The PDK used here is IHP SG13G2 with a modified .lib file: the timing, capacitance and power values were changed, while the .lef, .gds and wire RC files are unchanged. All results below are for the modified .lib, and differ from what the original PDK gives.

### src/rtl/fifo_rd_fwft.sv
// fifo_rd_fwft: read-domain output stage of the async FIFO.
// Turns the empty/rd_en pull interface of the FIFO RAM into a
// first-word-fall-through valid/ready stream. A 3-entry prefetch buffer covers
// the 1-cycle RAM latency, so a consumer that is always ready gets one word per
// r_clk. rd_en depends only on registered state, fifo_empty and rst. It has no
// path from out_ready.
// Optional build macro RD_FWFT_STATS_EN adds the xfer_cnt/stall_cnt outputs.
module fifo_rd_fwft #(
   parameter int unsigned DATA_W = 8
) (
   input  logic              r_clk,
   input  logic              rst,
   input  logic              fifo_empty,
   output logic              rd_en,
   input  logic [DATA_W-1:0] mem_rdata,
   output logic              out_valid,
   input  logic              out_ready,
   output logic [DATA_W-1:0] out_data
`ifdef RD_FWFT_STATS_EN
   ,
   output logic [15:0]       xfer_cnt,
   output logic [15:0]       stall_cnt
`endif
);

   localparam int unsigned DEPTH = 3;
   localparam int unsigned IDX_W = 2;
   localparam int unsigned OUT_W = 3;
   localparam logic [IDX_W-1:0] LAST_IDX = IDX_W'(DEPTH - 1);

   // Prefetch buffer and its bookkeeping.
   logic [DATA_W-1:0] store_q [DEPTH];
   logic [DATA_W-1:0] store_d [DEPTH];
   logic [IDX_W-1:0]  head_q, head_d;
   logic [IDX_W-1:0]  tail_q, tail_d;
   logic [IDX_W-1:0]  occ_q, occ_d;
   logic              inflight_q;

   logic              push;
   logic              pop;
   logic [OUT_W-1:0]  outstanding_c;
   logic              out_valid_d;
   logic [DATA_W-1:0] out_data_d;

   // Advance a circular-buffer index, wrapping after the last entry.
   function automatic logic [IDX_W-1:0] idx_inc(input logic [IDX_W-1:0] idx);
      return (idx == LAST_IDX) ? IDX_W'(0) : IDX_W'(idx + IDX_W'(1));
   endfunction

   // Issue a RAM read only when every word already requested still has room.
   always_comb begin
      outstanding_c = OUT_W'(occ_q) + OUT_W'(inflight_q);
      rd_en         = ~rst & ~fifo_empty & (outstanding_c < OUT_W'(DEPTH));
   end

   // Next-state logic: write returning RAM data at tail, pop at head, and
   // precompute the head word so out_data can come straight from a flop.
   always_comb begin
      push    = inflight_q;
      pop     = out_valid & out_ready;
      store_d = store_q;
      head_d  = head_q;
      tail_d  = tail_q;
      if (push) begin
         store_d[tail_q] = mem_rdata;
         tail_d          = idx_inc(tail_q);
      end
      if (pop) begin
         head_d = idx_inc(head_q);
      end
      occ_d       = IDX_W'(OUT_W'(occ_q) + OUT_W'(push) - OUT_W'(pop));
      out_valid_d = (occ_d != IDX_W'(0));
      out_data_d  = store_d[head_d];
   end

   // State registers. Reset drops buffered and in-flight words at once.
   always_ff @(posedge r_clk or posedge rst) begin
      if (rst) begin
         for (int i = 0; i < int'(DEPTH); i++) begin
            store_q[i] <= '0;
         end
         head_q     <= '0;
         tail_q     <= '0;
         occ_q      <= '0;
         inflight_q <= 1'b0;
         out_valid  <= 1'b0;
         out_data   <= '0;
      end else begin
         store_q    <= store_d;
         head_q     <= head_d;
         tail_q     <= tail_d;
         occ_q      <= occ_d;
         inflight_q <= rd_en;
         out_valid  <= out_valid_d;
         out_data   <= out_data_d;
      end
   end

`ifdef RD_FWFT_STATS_EN
   // Transfer counter wraps. The stall counter saturates at all-ones.
   always_ff @(posedge r_clk or posedge rst) begin
      if (rst) begin
         xfer_cnt  <= '0;
         stall_cnt <= '0;
      end else begin
         if (pop) begin
            xfer_cnt <= xfer_cnt + 16'd1;
         end
         if (out_valid && !out_ready && (stall_cnt != 16'hFFFF)) begin
            stall_cnt <= stall_cnt + 16'd1;
         end
      end
   end
`endif

`ifndef SYNTHESIS
   // Storage can never be oversubscribed.
   a_no_overflow : assert property (@(posedge r_clk) disable iff (rst)
      outstanding_c <= OUT_W'(DEPTH));

   // A returning word always finds a free entry.
   a_push_has_room : assert property (@(posedge r_clk) disable iff (rst)
      !(push && (occ_q == IDX_W'(DEPTH))));

   // The RAM is never popped while it is empty.
   a_no_rd_when_empty : assert property (@(posedge r_clk) disable iff (rst)
      !(rd_en && fifo_empty));

   // out_valid is a registered copy of occupancy != 0.
   a_valid_matches_occ : assert property (@(posedge r_clk) disable iff (rst)
      out_valid == (occ_q != IDX_W'(0)));
`endif

endmodule

### config.mk
export PLATFORM = ihp-sg13g2
export DESIGN_NAME = fifo_rd_fwft
export DESIGN_NICKNAME = d
export VERILOG_FILES = /design/src/rtl/fifo_rd_fwft.sv
export SDC_FILE = /design/constraint.sdc
export NUM_CORES = 1
export LEC_CHECK = 0
export CORE_ASPECT_RATIO = 0.8
export CORE_MARGIN = 35
export CORE_UTILIZATION = 65
export CTS_CLUSTER_DIAMETER = 150
export DETAILED_ROUTE_END_ITERATION = 6
export DONT_BUFFER_PORTS = 1
export LIB_FILES = /design/modified/sg13g2_stdcell_typ_1p20V_25C.lib
export PLACE_DENSITY = 0.85
export SYNTH_ARGS = -nofsm -noshare
export SYNTH_HDL_FRONTEND = slang
export SYNTH_SLANG_ARGS = --single-unit
### constraint.sdc
create_clock -name r_clk -period 2.7 [get_ports r_clk]
set_input_delay 0.27 -clock r_clk [delete_from_list [all_inputs] [get_ports r_clk]]
set_output_delay 0.27 -clock r_clk [all_outputs]
set_load 0.02 [all_outputs]
### ihp-sg13g2_excerpts/config.mk
# Some lines of ihp-sg13g2/config.mk
# A value set with ?= is a default, which the design's own settings replace.
export DONT_USE_CELLS += \
sg13g2_lgcp_1 \
sg13g2_sighold \
sg13g2_slgcp_1 \
sg13g2_dfrbp_2
export MIN_ROUTING_LAYER    ?= Metal2
export MAX_ROUTING_LAYER    ?= Metal5
### ihp-sg13g2_excerpts/tech.lef
# Some lines of ihp-sg13g2/lef/sg13g2_tech.lef
LAYER Metal1
  TYPE ROUTING ;
  DIRECTION HORIZONTAL ;
  PITCH 0.42 ;
  WIDTH 0.16 ;
END Metal1
LAYER Metal2
  TYPE ROUTING ;
  DIRECTION VERTICAL ;
  PITCH 0.48 ;
  WIDTH 0.20 ;
END Metal2
LAYER Metal3
  TYPE ROUTING ;
  DIRECTION HORIZONTAL ;
  PITCH 0.42 ;
  WIDTH 0.20 ;
END Metal3
LAYER Metal4
  TYPE ROUTING ;
  DIRECTION VERTICAL ;
  PITCH 0.48 ;
  WIDTH 0.20 ;
END Metal4
LAYER Metal5
  TYPE ROUTING ;
  DIRECTION HORIZONTAL ;
  PITCH 0.42 ;
  WIDTH 0.20 ;
END Metal5
# Some lines of ihp-sg13g2/lef/sg13g2_stdcell.lef
SITE CoreSite
  CLASS CORE ;
  SIZE 0.48 BY 3.78 ;
END CoreSite
### ihp-sg13g2_excerpts/setRC.tcl
# Some lines of ihp-sg13g2/setRC.tcl
# kohm/um and pF/um, for estimates until the routed wires are extracted.
set_layer_rc -layer Metal2 -resistance 2.53519E-03 -capacitance 1.69121E-04
set_layer_rc -layer Metal3 -resistance 1.54329E-03 -capacitance 1.82832E-04
set_layer_rc -layer Metal4 -resistance 6.31424E-04 -capacitance 1.66454E-04
set_layer_rc -layer Metal5 -resistance 6.84051E-04 -capacitance 8.57431E-05
set_wire_rc -signal -resistance 2.07259E-03 -capacitance 1.73072E-04
set_wire_rc -clock -resistance 2.48603E-03 -capacitance 1.44812E-04
### ihp-sg13g2_excerpts/modified/cells.lib
/* modified .lib: these are not the original PDK's values */
/* An excerpt, not the whole library; the values are the modified ones that the flow read. It holds,
   for a selection of cell families, the type with the most instances after synthesis of the first
   run. It also covers part of the worst setup path after layout of the first run. Delay tables are
   given for some arcs of that path, cut to the rows and columns near its slews and loads. Of an
   arc's conditions, only those that set its delay on the path are kept. The other tables are
   samples, cut to their first index points. Everything else is left out. */
/* /design/modified/sg13g2_stdcell_typ_1p20V_25C.lib (modified) */
library (sg13g2_stdcell_typ_1p20V_25C) {
  delay_model : table_lookup;
  capacitive_load_unit (1,pf);
  leakage_power_unit : "1pW";
  time_unit : "1ns";
  voltage_unit : "1V";
  nom_voltage : 1.2;
  power_lut_template (POWER_7x7ds1) {
    variable_1 : input_transition_time;
    variable_2 : total_output_net_capacitance;
  }
  lu_table_template (TIMING_DELAY_7x7ds1) {
    variable_1 : input_net_transition;
    variable_2 : total_output_net_capacitance;
  }
  power_lut_template (passive_POWER_7x1ds1) {
    variable_1 : input_transition_time;
  }
  cell (sg13g2_a22oi_1) {
    area : 10.8486;
    cell_leakage_power : 77.7644;
    pin (Y) {
      direction : "output";
      function : "!((A1*A2)+(B1*B2))";
      timing () {
        related_pin : "A1";
        timing_sense : negative_unate;
        timing_type : combinational;
        when : "(A2 * B1)";
        cell_rise (TIMING_DELAY_7x7ds1) {
          index_1 ("0.0966, 0.174, 0.3294");
          index_2 ("0.001, 0.0234");
          values ( \
            "0.0746455, 0.199159", \
            "0.089772, 0.224387", \
            "0.108809, 0.268683" \
          );
        }
      }
      internal_power () {
        related_pin : "B2";
        rise_power (POWER_7x7ds1) {
          index_1 ("0.0186, 0.0966");
          index_2 ("0.001, 0.0234, 0.039");
          values ( \
            "0.00154933, 0.00169563, 0.00168857", \
            "0.00139079, 0.00156025, 0.00159642" \
          );
        }
      }
    }
    pin (A1) {
      direction : "input";
      capacitance : 0.00270014;
    }
    pin (A2) {
      direction : "input";
      capacitance : 0.00269325;
    }
    pin (B1) {
      direction : "input";
      capacitance : 0.00264295;
    }
    pin (B2) {
      direction : "input";
      capacitance : 0.00262339;
    }
  }
  cell (sg13g2_and2_1) {
    area : 9.072;
    cell_leakage_power : 55.044;
    pin (X) {
      direction : "output";
      function : "(A*B)";
      timing () {
        related_pin : "A";
        timing_sense : positive_unate;
        timing_type : combinational;
        cell_rise (TIMING_DELAY_7x7ds1) {
          index_1 ("0.174, 0.3294");
          index_2 ("0.001, 0.0234, 0.039");
          values ( \
            "0.137553, 0.218724, 0.269155", \
            "0.171886, 0.256412, 0.306561" \
          );
        }
      }
    }
    pin (A) {
      direction : "input";
      capacitance : 0.00277139;
    }
    pin (B) {
      direction : "input";
      capacitance : 0.00276437;
    }
  }
  cell (sg13g2_buf_1) {
    area : 7.2576;
    pin (X) {
      direction : "output";
      function : "A";
      timing () {
        related_pin : "A";
        timing_sense : positive_unate;
        timing_type : combinational;
        cell_rise (TIMING_DELAY_7x7ds1) {
          index_1 ("0.174, 0.3294");
          index_2 ("0.039, 0.0648");
          values ( \
            "0.248638, 0.332084", \
            "0.285576, 0.368645" \
          );
        }
      }
    }
    pin (A) {
      direction : "input";
      capacitance : 0.0026708;
    }
  }
  cell (sg13g2_buf_4) {
    area : 14.5152;
    cell_leakage_power : 165.303;
    pin (X) {
      direction : "output";
      function : "A";
    }
    pin (A) {
      direction : "input";
      capacitance : 0.00436854;
    }
  }
  cell (sg13g2_dfrbpq_1) {
    area : 48.9888;
    cell_leakage_power : 239.943;
    pin (Q) {
      direction : "output";
      function : "IQ";
      timing () {
        related_pin : "CLK";
        timing_sense : non_unate;
        timing_type : rising_edge;
        cell_rise (TIMING_DELAY_7x7ds1) {
          index_1 ("0.0186, 0.0966, 0.174");
          index_2 ("0.001, 0.0234, 0.039");
          values ( \
            "0.212584, 0.301316, 0.360226", \
            "0.263681, 0.353195, 0.412262", \
            "0.298591, 0.38794, 0.446993" \
          );
        }
      }
    }
    pin (CLK) {
      direction : "input";
      capacitance : 0.00268659;
      internal_power () {
        rise_power (passive_POWER_7x1ds1) {
          index_1 ("0.0186, 0.0966, 0.174");
          values ( \
            "0.00673855, 0.0065029, 0.00651901" \
          );
        }
      }
    }
    pin (D) {
      direction : "input";
      capacitance : 0.00137703;
    }
    pin (RESET_B) {
      direction : "input";
      capacitance : 0.00493406;
    }
    ff (IQ,IQN) {
      clear : "RESET_B'";
      clocked_on : "CLK";
      next_state : "D";
    }
  }
  cell (sg13g2_inv_1) {
    area : 5.4432;
    cell_leakage_power : 38.432;
    pin (Y) {
      direction : "output";
      function : "!(A)";
      timing () {
        related_pin : "A";
        timing_sense : negative_unate;
        timing_type : combinational;
        cell_rise (TIMING_DELAY_7x7ds1) {
          index_1 ("0.0186, 0.0966, 0.174");
          index_2 ("0.001, 0.0234");
          values ( \
            "0.0180969, 0.0747093", \
            "0.0350534, 0.112094", \
            "0.0435242, 0.141706" \
          );
        }
      }
    }
    pin (A) {
      direction : "input";
      capacitance : 0.0030395;
    }
  }
  cell (sg13g2_mux2_1) {
    area : 18.144;
    cell_leakage_power : 108.389;
    pin (X) {
      direction : "output";
      function : "(!S*A0)+(S*A1)";
      timing () {
        related_pin : "S";
        timing_sense : negative_unate;
        timing_type : combinational;
        when : "(A0 * !A1)";
        cell_fall (TIMING_DELAY_7x7ds1) {
          index_1 ("0.174, 0.3294");
          index_2 ("0.0234, 0.039, 0.0648");
          values ( \
            "0.383546, 0.437415, 0.52356", \
            "0.428849, 0.48257, 0.568869" \
          );
        }
      }
      internal_power () {
        related_pin : "S";
        rise_power (POWER_7x7ds1) {
          index_1 ("0.0186, 0.0966, 0.174");
          index_2 ("0.001, 0.0234");
          values ( \
            "0.00671681, 0.00699845", \
            "0.00664922, 0.00691658", \
            "0.00662613, 0.0068411" \
          );
        }
      }
    }
    pin (A0) {
      direction : "input";
      capacitance : 0.00233566;
    }
    pin (A1) {
      direction : "input";
      capacitance : 0.00242307;
    }
    pin (S) {
      direction : "input";
      capacitance : 0.00424226;
    }
  }
  cell (sg13g2_nand3_1) {
    area : 9.072;
    cell_leakage_power : 52.3109;
    pin (Y) {
      direction : "output";
      function : "!(A*B*C)";
      timing () {
        related_pin : "A";
        timing_sense : negative_unate;
        timing_type : combinational;
        cell_rise (TIMING_DELAY_7x7ds1) {
          index_1 ("0.0186, 0.0966");
          index_2 ("0.001, 0.0234, 0.039");
          values ( \
            "0.0302299, 0.105477, 0.156499", \
            "0.0581672, 0.156194, 0.208856" \
          );
        }
      }
    }
    pin (A) {
      direction : "input";
      capacitance : 0.00264939;
    }
    pin (B) {
      direction : "input";
      capacitance : 0.00276873;
    }
    pin (C) {
      direction : "input";
      capacitance : 0.00274084;
    }
  }
  cell (sg13g2_nor2_1) {
    area : 7.2576;
    cell_leakage_power : 40.6325;
    pin (Y) {
      direction : "output";
      function : "!(A+B)";
      timing () {
        related_pin : "A";
        timing_sense : negative_unate;
        timing_type : combinational;
        cell_rise (TIMING_DELAY_7x7ds1) {
          index_1 ("0.0186, 0.0966");
          index_2 ("0.001, 0.0234");
          values ( \
            "0.0494985, 0.204042", \
            "0.0774205, 0.240767" \
          );
        }
      }
    }
    pin (A) {
      direction : "input";
      capacitance : 0.00331434;
    }
    pin (B) {
      direction : "input";
      capacitance : 0.00318178;
    }
  }
  cell (sg13g2_o21ai_1) {
    area : 9.072;
    cell_leakage_power : 82.316;
    pin (Y) {
      direction : "output";
      function : "!((A1+A2)*B1)";
      timing () {
        related_pin : "B1";
        timing_sense : negative_unate;
        timing_type : combinational;
        when : "(!A1 * A2)";
        cell_fall (TIMING_DELAY_7x7ds1) {
          index_1 ("0.0186, 0.0966");
          index_2 ("0.001, 0.0234");
          values ( \
            "0.0485467, 0.199419", \
            "0.0815967, 0.262199" \
          );
        }
      }
    }
    pin (A1) {
      direction : "input";
      capacitance : 0.00333783;
    }
    pin (A2) {
      direction : "input";
      capacitance : 0.00330719;
    }
    pin (B1) {
      direction : "input";
      capacitance : 0.00317753;
    }
  }
  cell (sg13g2_xnor2_1) {
    area : 14.5152;
    cell_leakage_power : 124.651;
    pin (Y) {
      direction : "output";
      function : "!(A^B)";
      timing () {
        related_pin : "A";
        timing_sense : non_unate;
        timing_type : combinational;
        cell_rise (TIMING_DELAY_7x7ds1) {
          index_1 ("0.0186, 0.0966");
          index_2 ("0.001, 0.0234, 0.039");
          values ( \
            "0.0658193, 0.225562, 0.33438", \
            "0.0991447, 0.264485, 0.373744" \
          );
        }
      }
    }
    pin (A) {
      direction : "input";
      capacitance : 0.00539692;
    }
    pin (B) {
      direction : "input";
      capacitance : 0.00488478;
    }
  }
}
The following results are with the modified .lib, not the original.
* The excerpt's cells in the synthesized netlist of the first run
** Instances and area
- dfrbpq_1 :: count 40, total area 1959.6 µm²
- inv_1 :: count 29, total area 157.9 µm²
- a22oi_1 :: count 26, total area 282.1 µm²
- mux2_1 :: count 25, total area 453.6 µm²
- o21ai_1 :: count 21, total area 190.5 µm²
- nor2_1 :: count 19, total area 137.9 µm²
- buf_4 :: count 4, total area 58.1 µm²
- xnor2_1 :: count 4, total area 58.1 µm²
- and2_1 :: count 4, total area 36.3 µm²
- nand3_1 :: count 3, total area 27.2 µm²
- buf_1 :: count 3, total area 21.8 µm²
- other types (12) :: count 36, total area 415.5 µm²
- all cells :: count 214, total area 3798.4 µm²

* Slew, load and delay along the final worst setup path of the first run
With extracted wires. A load is pins plus wire; the timer also models wire resistance, so a delay can differ from the table's value at that load.
** Launch
- Path type :: reg-to-reg
- Launch clock arrival :: 0.2772 ns
** Arcs
- dfrbpq_1 :: pins CLK -> Q, edges rise -> rise, input wire delay 0.0000 ns, slew at the input 0.0454 ns, fanout 3, load capacitance 0.0327 pF, arc delay 0.3540 ns
- and2_1 :: pins A -> X, edges rise -> rise, input wire delay 0.0003 ns, slew at the input 0.1879 ns, fanout 8, load capacitance 0.0362 pF, arc delay 0.2629 ns
- buf_1 :: pins A -> X, edges rise -> rise, input wire delay 0.0004 ns, slew at the input 0.1779 ns, fanout 8, load capacitance 0.0390 pF, arc delay 0.2495 ns
- mux2_1 :: pins S -> X, edges rise -> fall, input wire delay 0.0004 ns, slew at the input 0.1911 ns, fanout 8, load capacitance 0.0399 pF, arc delay 0.4449 ns
- a22oi_1 :: pins B1 -> Y, edges fall -> rise, input wire delay 0.0008 ns, slew at the input 0.2025 ns, fanout 1, load capacitance 0.0046 pF, arc delay 0.1263 ns
- o21ai_1 :: pins B1 -> Y, edges rise -> fall, input wire delay 0.0000 ns, slew at the input 0.0955 ns, fanout 1, load capacitance 0.0085 pF, arc delay 0.1411 ns
- a22oi_1 :: pins A1 -> Y, edges fall -> rise, input wire delay 0.0001 ns, slew at the input 0.1311 ns, fanout 1, load capacitance 0.0056 pF, arc delay 0.1080 ns
** At the end point
- Data arrival time :: 1.9662 ns
- Required time :: 2.8032 ns
- Path slack :: 0.8370 ns

The following results are with the modified .lib, not the original.
==> summary.txt, run 1 <==
Status
  • Status: finished clean

STA
  • Fin. max-slew vios: 0
  • Hold Fails Final Rpt: 0
  • Period utilization: 69.0%
  • Fmax: approximately 540 MHz
  • Setup TNS: 0 ns
  • Minimum clock period: 1.86 ns
  • Final Skew: 0.00559 ns
  • RSZ-0062 raised after global routing: no
  • Max-Slew Margin vs Limit: 81.3%
  • Final setup viols: 0
  • Final worst slack: 0.837 ns
  • Slew @ Worst Pin: 0.468 ns
  • Max-fanout violation count: 0

Worst hold path
  • Min-delay worst type: input port to register
  • Hold path startpoint: rst
  • Hold EP: inflight_q
  • Hold Path Depth: 1

Route
  • Residual DRC: 0
  • Routed len/inst: 31.9 um
  • Vias/cell: 7.52
  • Total Wirelength: 7240 um
  • Starting DRC count in detailed routing: 122
  • Routed Antenna Nets: 0
  • Router iterations before antenna repair: 4
  • Vias: 1,708

Global route
  • Initial antenna violation count: 0
  • Global-route wire length before repair: 11,000 um
  • Largest net degree at the start of global routing: 9
  • Gr usage total: about 4.6%
  • GR Overflow Total: 0
  • Vias in the first global route: 1,637

Setup path
  • Slowest CP cell: mux2_1
  • Crit. End Element: register
  • Worst Path Arrival: 1.97 ns
  • CP Data Required Time: 2.80 ns
  • CP most frequent cell: a22oi_1
  • Reg2reg path depth: 6
  • Top delay family on crit path: multiplexers
  • Bufs and invs on worst path: 1
  • RR Startpoint: out_valid
  • Crit-path max cell delay: 0.44 ns
  • Cell depth of the worst setup path: 6
  • Critical path class: register to register
  • Crit-path cells: and2_1 -> buf_1 -> mux2_1 -> a22oi_1 -> o21ai_1 -> a22oi_1
  • R2r endpoint: out_data[5]
  • R2R Setup Slk: ~0.84 ns
  • CP Max Fanout: 8
  • CP startpoint kind: register

Place
  • Worst slack at placement: 0.897 ns
  • I/O Buffers: 0
  • HPWL Detailed: between 5000 and 6000 um
  • Final Wtd Congestion: 0.470

Final layout
  • ANT cells: 0
  • Share of cells above drive strength 1: between 5 and 6%
  • Area growth from synthesis to layout: 2.39%
  • Final #Nets: 241
  • Fillers: 243

Clock network
  • Latest clock arrival within the worst-skew pair: about 0.28 ns
  • Postcts setup bufs: 0
  • Bufs on Longest Clock Path: 2
  • CTS Hold Buffers Added: 0
  • Clk slew on worst S/H paths: around 0.05 ns
  • CTS tree: done
  • H-tree depth: 3
  • Root Buffer: buf_4
  • Sinks on Clock Net: 40
  • Resized Gates After CTS: 0
  • Total CTS buffers: 9

Synthesis
  • Netlist cell types: 23
  • Synth Net Count: 226
  • Post-synth top cells: 40 x dfrbpq_1, 29 x inv_1, 26 x a22oi_1
  • Mapped Cells: ~210
  • Area contributors post-synth: dfrbpq_1 52%, mux2_1 12%, a22oi_1 7.4%, o21ai_1 5.0%, inv_1 4.2%
  • Area leader, netlist: dfrbpq_1
  • Post-synth top area share: between 50% and 60%
  • Yosys warning total: 1
  • Synthesized cell area: 3800 um^2
  • Synth Register Bits: 40
  • Avg Inst Size Synth: 17.8 um^2
  • Sequential fraction of the synthesis area: 51.6%
  • Top_reg_cell synth: dfrbpq_1
  • Top-count cell post-synth: dfrbpq_1

Die
  • FP Rows: 17
  • Chip Height: ~140 um
  • Initial Util: 69.6%
  • I/O Pins: 22
  • Die Footprint: 21,500 um^2
  • DIE WIDTH: 155 um
  • Tapcell count: 0
  • Core Area: between 5000 and 6000 um^2

Pwr
  • PwrDens: 438 nW/um^2
  • Max VDD drop: 2.54 mV
  • Leak Pwr: 0.0529 uW

Run
  • MaxCap Viol Count: 0
worst reg2reg max path, stage delays in order, from the launching register on:
cell,delay [ns]
dfrbpq_1,0.35
and2_1,0.26
buf_1,0.25
mux2_1,0.45
a22oi_1,0.13
o21ai_1,0.14
a22oi_1,0.11
layout by cell type, fill, tap and decap left out:
master and count:
a21oi_1 9, nand2_2 2, a22oi_1 26, buf_4 9, mux2_1 25, nor2b_2 1
dfrbpq_1 40, nand3b_1 2, buf_1 17, o21ai_1 21, nand2_1 1, a221oi_1 8
nor2b_1 3, nor3_1 1, nand3_1 3, nand2b_1 2, nor2_1 19, inv_1 29
xnor2_1 4, and2_1 4, and3_1 1
cell type report:
type	instances	area (um^2)	area share (%)
Clock buffer	9	131	3.36
Multi-Input combinational cell	132	1520	39.0
Timing Repair Buffer	17	123	3.17
Inverter	29	158	4.06
Sequential cell	40	1960	50.4
through the flow:
stage	hold slack [ns]	instance area, um^2	power, uW	util, %	cells
2_1_floorplan	0.390	3800	1310	-	214
3_3_place_gp	0.419	3760	1430	68.9	218
3_5_place_dp	0.438	3760	1480	68.9	218
4_1_cts	0.152	3890	1700	71.3	227
5_1_grt	0.139	3890	1820	71.3	227
6_report	0.150	3890	1710	71.3	227
power by group:
part	switching [uW]	internal, uW	total, uW
registers	161	737	898
logic	370	222	593
clock network	125	88.7	214
total	657	1050	1710
worst max-delay path by stage:
stage / slack [ns] / to / startpoint
after global routing: 0.76 / out_data[5] / out_valid
final: 0.84 / out_data[5] / out_valid
after global placement: 1.01 / out_data[7] / out_valid
after floorplan: 1.41 / out_data[0] / out_valid
after CTS: 0.88 / out_data[5] / out_valid
after detailed placement: 0.90 / out_data[5] / out_valid
registers in the layout, summed over array words and instances, names as in the netlist:
register,count
tail_q,2
out_data,8
occ_q,2
inflight_q,1
out_valid,1
head_q,2
store_q,24
cells by family (layout without fill, tap and decap cells):
logic type,count (synthesis),count (layout),share of synthesized area [%]
AO/OA/AOI/OAI,64,64,17.6
XOR/XNOR,4,4,1.53
flip-flops,40,40,51.6
buffers and inverters,42,55,8.45
multiplexers,25,25,11.9
AND/OR/NAND/NOR,39,39,8.84
layer usage:
layer   vias to the layer above  global-route usage [%]  routed length (um)
Metal2                      806                    12.1                3670
Metal3                       89                    6.79                3080
Metal1                      808                       -                   -
Metal5                        -                       0                  43
Metal4                        5                       0                 445
Note: power is estimated with default switching activity, not from simulation.
==> run 2: changes to the inputs <==
Settings changed: CORE_UTILIZATION 65 to 62, PLACE_DENSITY 0.85 to 0.81.
Clock period 2.7 ns to 1.91 ns, I/O delays scaled along.
The following results are with the modified .lib, not the original.
==> run 2 against run 1 <==
  * Non-clock buffer count grew 6
  * Clock skew up 0.0013 ns
  * Via count grew 1.8%
  * Highest routed layer is now Metal4
  * First-iteration DRC count fell by 20%
  * Die area up 2.5%
  * Clock-buffer cell count stayed put
  * Clock power is 43% higher
  * Register-to-register slack got worse by 0.60 ns
==> summary.txt, run 2 (same netlist as run 1, synthesis figures left out) <==
STA
  • Max-fanout violation count: 0 (unchanged)
  • Max-Slew Margin vs Limit: 82.3% (+1.0 points)
  • Hold Fails Final Rpt: 0 (unchanged)
  • Slew @ Worst Pin: 0.443 ns (-0.0251 ns)
  • RSZ-0062 raised after global routing: no
  • Fmax: 597 MHz (+11%)
  • Minimum clock period: 1.67 ns (-0.189 ns)
  • Setup TNS: 0 ns (unchanged)
  • Fin. max-slew vios: 0 (unchanged)
  • Period utilization: 87.7% (+19 points)
  • Final setup viols: 0 (unchanged)
  • Final Skew: 0.00685 ns (+0.00126 ns)

Pwr
  • P_sw: 916 uW (+39%)
  • PwrDens: 608 nW/um^2 (+39%)
  • Int Pwr: 1490 uW (+42%)
  • Leak Pwr: 0.0552 uW (+4.4%)
  • Combinational Power Share: 34.1% (-0.7 points)
  • Clk pwr share: 12.7% (about the same)
  • Max VDD drop: 3.43 mV (+35%)
  • Sw frac: 38.1% (-0.42 points)
  • Sequential share of power: 53.2% (+0.5 points)
  • Power, Total: 2400 uW (+41%)

Die
  • Chip Height: 140 um (+1.2%)
  • Core Area: 5610 um^2 (+2.8%)
  • I/O Pins: 22 (unchanged)
  • Tapcell count: 0 (unchanged)
  • Initial Util: 67.7% (-1.9 points)
  • DIE WIDTH: 158 um (+1.3%)
  • FP Rows: 17 (unchanged)
  • Die Footprint: 22,100 um^2 (+2.5%)

Final layout
  • Area of the multi-input gates: 1520 um^2 (unchanged)
  • Max reg flops: 24 (unchanged)
  • Reg with most FFs: store_q
  • Register area: 1960 um^2 (unchanged)
  • Fillers: 257 (+5.8%)
  • Layout Utilization: 70.4% (-0.86 points)
  • Area growth from synthesis to layout: 4.01%
  • ANT cells: 0 (unchanged)
  • Share of cells above drive strength 1: 5.15% (-0.14 points)
  • Most frequent cells in the layout: 40 x dfrbpq_1, 29 x inv_1, 26 x a22oi_1, 25 x mux2_1
  • Most common cell after layout, fill and taps aside: dfrbpq_1
  • Final #Nets: 247 (+2.5%)
  • Top flop regs: store_q: 24 flops, out_data: 8 flops

Clock network
  • CTS tree: done
  • Clk slew on worst S/H paths: 0.05 ns (about the same)
  • Root Buffer: buf_4
  • Resized Gates After CTS: 0 (unchanged)
  • Bufs on Longest Clock Path: 2 (unchanged)
  • Sinks on Clock Net: 40 (unchanged)
  • Latest clock arrival within the worst-skew pair: 0.28 ns (about the same)
  • Total CTS buffers: 9 (unchanged)
  • H-tree depth: 3 (unchanged)

Worst hold path
  • Min-delay worst type: input port to register

Setup path
  • R2r endpoint: head_q[0]
  • Critical Path Source: out_valid
  • Worst Setup EP: head_q[0]
  • Reg2reg path depth: 6 (unchanged)
  • Slowest CP cell: dfrbpq_1
  • CP Data Required Time: 1.99 ns (-0.81 ns)
  • Crit-path max cell delay: 0.36 ns (-0.08 ns)
  • CP Max Fanout: 8 (unchanged)
  • CP most frequent cell: buf_1
  • R2R Setup Slk: 0.24 ns (-0.60 ns)
  • CP startpoint kind: register
  • Crit-path cells: and2_1 -> buf_1 -> buf_1 -> buf_1 -> nand3_1 -> o21ai_1
  • RR Startpoint: out_valid
  • Crit. End Element: register
  • Worst Path Arrival: 1.75 ns (-0.22 ns)
  • Critical path class: register to register

Place
  • HPWL Detailed: 5420 um (+0.99%)
  • Final Wtd Congestion: 0.477 (+1.5%)
  • I/O Buffers: 0 (unchanged)

Route
  • Residual DRC: 0 (unchanged)
  • Starting DRC count in detailed routing: 98 (-20%)
  • Vias/cell: 7.46 (-0.86%)
  • Routed Antenna Nets: 0 (unchanged)
  • Vias: 1,738 (+1.8%)
  • Router iterations before antenna repair: 4 (unchanged)
  • Total Wirelength: 7150 um (-1.3%)
  • Routed len/inst: 30.7 um (-3.8%)

Status
  • Status: finished clean

Global route
  • Global-route wire length before repair: 11,000 um (+0.13%)
  • Largest net degree at the start of global routing: 9 (unchanged)
  • Initial antenna violation count: 0 (unchanged)
  • Vias in the first global route: 1,695 (+3.5%)
  • GR Overflow Total: 0 (unchanged)
  • Gr usage total: 4.44% (-0.16 points)

Run
  • MaxCap Viol Count: 0 (unchanged)
[run 2: metal layers]
metal	part of all wire [%]	up-vias	wire [um]	global-route usage (%)
Metal5	0	-	0	0
Metal4	8.3	0	593	0.0199
Metal3	43	121	3100	7.09
Metal2	48	795	3460	11.0
Metal1	-	822	-	-
[run 2: worst min-delay path by stage]
stage / startpoint / endpoint / slack [ns] / cells past startpoint
after floorplan: rst / inflight_q / 0.34 / 1
after global placement: fifo_empty / inflight_q / 0.28 / 1
after detailed placement: rst / inflight_q / 0.29 / 1
after CTS: mem_rdata[0] / store_q[8] / 0.1 / 1
after global routing: mem_rdata[0] / store_q[8] / 0.08 / 1
final: mem_rdata[0] / store_q[8] / 0.10 / 1
[run 2: layout make-up]
class	count	area share (%)
multi-input cells	132	38.4
flip-flops and latches	40	49.6
repair buffers	23	4.68
clock buffers	9	3.31
inverters	29	3.99
[run 2: through the flow]
step	worst slack [ns]	std cells	cell area, um^2	hold WS, ns
after floorplan	0.622	214	3800	0.344
after global placement	0.363	222	3790	0.283
after detailed placement	0.281	222	3790	0.294
after CTS	0.259	233	3950	0.0972
after global routing	0.130	233	3950	0.0843
final	0.236	233	3950	0.102
[run 2: critical path, delay by kind of cell, from the launching register on]
kind	cells	cell delay [ns]
AO/OA/AOI/OAI	1	0.10
buffers and inverters	3	0.62
flip-flops	1	0.36
AND/OR/NAND/NOR	2	0.39
[run 2: power by group through the flow]
stage | Combinational (uW) | Sequential [uW] | Clock, uW
finish | 820 | 1280 | 305
global route | 906 | 1320 | 339
CTS | 805 | 1290 | 309
detailed placement | 796 | 1300 | 0
global placement | 747 | 1280 | 0
floorplan | 631 | 1220 | 0
[run 2: timing repair]
item,4_1_cts,5_1_grt
setup buffers,0,0
endpoints found under the hold margin,1,0
hold buffers,2,0
==> run 3: changes to the inputs <==
Settings changed: CORE_UTILIZATION 62 to 24, PLACE_DENSITY 0.81 to default.
The following results are with the modified .lib, not the original.
==> run 3 against run 2 <==
  * First-iteration DRC count decreased by 3.1%
  * Total power up 6.2%
  * Final area grew 1.8%
  * Fmax is 0.75% higher
  * Largest cell class unchanged
  * Largest power group unchanged
  * Highest routed layer unchanged
==> summary.txt, run 3 (same netlist as run 1, synthesis figures left out) <==
Clock network
  • Clk slew on worst S/H paths: 0.03 ns (-0.02 ns)
  • Total CTS buffers: 9 (unchanged)
  • Latest clock arrival within the worst-skew pair: 0.22 ns (-0.06 ns)
  • Bufs on Longest Clock Path: 2 (unchanged)
  • CTS Hold Buffers Added: 0 (-2)
  • Postcts setup bufs: 0 (unchanged)
  • Root Buffer: buf_8
  • H-tree depth: 3 (unchanged)
  • Sinks on Clock Net: 40 (unchanged)
  • Resized Gates After CTS: 0 (unchanged)
  • CTS tree: done

Run
  • MaxCap Viol Count: 0 (unchanged)

STA
  • Max-Slew Margin vs Limit: 81.8% (-0.55 points)
  • Fmax: 602 MHz (+0.75%)
  • Minimum clock period: 1.66 ns (-0.0124 ns)
  • Final hold slack: 0.0589 ns (-0.0428 ns)
  • Max-fanout violation count: 0 (unchanged)
  • Period utilization: 87.0% (-0.65 points)
  • Setup TNS: 0 ns (unchanged)
  • Slew @ Worst Pin: 0.457 ns (+0.0138 ns)
  • Final Skew: 0.00264 ns (-0.00421 ns)
  • Hold Fails Final Rpt: 0 (unchanged)
  • RSZ-0062 raised after global routing: no
  • Fin. max-slew vios: 0 (unchanged)
  • Final setup viols: 0 (unchanged)

Setup path
  • CP Data Required Time: 1.95 ns (-0.04 ns)
  • RR Startpoint: out_valid
  • R2R Setup Slk: 0.25 ns (about the same)
  • CP Max Fanout: 8 (unchanged)
  • CP startpoint kind: register
  • Worst Setup EP: out_data[5]
  • Worst Path Arrival: 1.70 ns (-0.05 ns)
  • Crit. End Element: register
  • Critical Path Source: out_valid
  • Reg2reg path depth: 7 (+1)
  • Critical path class: register to register
  • R2r endpoint: out_data[5]

Global route
  • Initial antenna violation count: 0 (unchanged)
  • Vias in the first global route: 1,687 (-0.47%)
  • GR Overflow Total: 0 (unchanged)
  • Gr usage total: 2.74% (-1.7 points)
  • Largest net degree at the start of global routing: 9 (unchanged)
  • Global-route wire length before repair: 11,400 um (+3.5%)

Final layout
  • Area growth from synthesis to layout: 5.87%
  • Fillers: 1,034 (+300%)
  • Share of cells above drive strength 1: 5.13% (-0.022 points)
  • Reg with most FFs: store_q
  • Top flop regs: store_q: 24 flops, out_data: 8 flops
  • Max reg flops: 24 (unchanged)
  • Most common cell after layout, fill and taps aside: dfrbpq_1
  • Most frequent cells in the layout: 40 x dfrbpq_1, 29 x inv_1, 26 x a22oi_1, 25 x mux2_1, 24 x buf_1
  • ANT cells: 0 (unchanged)
  • Area of the multi-input gates: 1520 um^2 (unchanged)
  • Final #Nets: 248 (+0.40%)
  • Register area: 1960 um^2 (unchanged)

Route
  • Routed len/inst: 32.5 um (+5.8%)
  • Residual DRC: 0 (unchanged)
  • Vias: 1,664 (-4.3%)
  • Vias/cell: 7.11 (-4.7%)
  • Router iterations before antenna repair: 4 (unchanged)
  • Starting DRC count in detailed routing: 95 (-3.1%)
  • Total Wirelength: 7600 um (+6.2%)
  • Routed Antenna Nets: 0 (unchanged)

Place
  • HPWL Detailed: 5840 um (+7.8%)
  • I/O Buffers: 0 (unchanged)
  • Final Wtd Congestion: 0.495 (+3.8%)

Pwr
  • Max VDD drop: 4.81 mV (+40%)
  • PwrDens: 635 nW/um^2 (+4.4%)
  • Leak Pwr: 0.297 uW (+440%)

Die
  • DIE WIDTH: 211 um (+34%)
  • Tapcell count: 0 (unchanged)
  • I/O Pins: 22 (unchanged)
  • Initial Util: 24.7% (-43 points)
  • Chip Height: 183 um (+30%)
  • Core Area: 15,400 um^2 (+170%)
  • Die Footprint: 38,500 um^2 (+74%)
  • FP Rows: 29 (+12)

Status
  • Status: finished clean

Worst hold path
  • Min-delay worst type: input port to register
run 3: cell types whose count changed in the layout (fill, tap and decap cells not counted), sizes merged:
cell	previous run	this run
buf	30	33
dlygate4sd3	2	0
run 3: power by group:
part	internal, uW	switching, uW	total [uW]
registers	1050	241	1290
clock network	251	214	466
logic	318	484	802
run 3: final cells by class:
class,count,area share (%)
inverter,29,3.92
sequential,40,48.7
clock buffer,9,5.28
timing repair buffer,24,4.33
multi-input combinational,132,37.8
run 3: metrics by stage:
stage                     instances  power (uW)  setup slack (ns)  area (um^2)  util, %
after CTS                       234        2580             0.235         4020     26.2
after detailed placement        225        2100             0.257         3810     24.8
after global placement          225        2080             0.349         3810     24.8
final                           234        2550             0.248         4020     26.2
after floorplan                 214        1850             0.622         3800        -
after global routing            234        2740             0.105         4020     26.2
run 3: critical path: stages, from the launching register on:
cell and delay (ns):
dfrbpq_1 0.34, and2_1 0.26, buf_1 0.22, buf_1 0.26
nor2_1 0.09, a21oi_1 0.10, o21ai_1 0.13, a22oi_1 0.09
run 3: routing by layer:
| layer | global-route usage [%] | vias to the layer above | share of wire (%) | routed length (um) |
|---|---|---|---|---|
| Metal3 | 5.19 | 56 | 52 | 3930 |
| Metal2 | 5.78 | 777 | 45 | 3410 |
| Metal4 | 0 | 0 | 3.4 | 258 |
| Metal5 | 0 | - | 0 | 0 |
| Metal1 | - | 831 | - | - |
run 3: worst min-delay path by stage:
stage,depth (start not counted),endpoint,start
4_1_cts,1,inflight_q,fifo_empty
6_report,1,inflight_q,rst
2_1_floorplan,1,inflight_q,rst
3_5_place_dp,1,inflight_q,fifo_empty
5_1_grt,1,inflight_q,rst
3_3_place_gp,1,inflight_q,fifo_empty
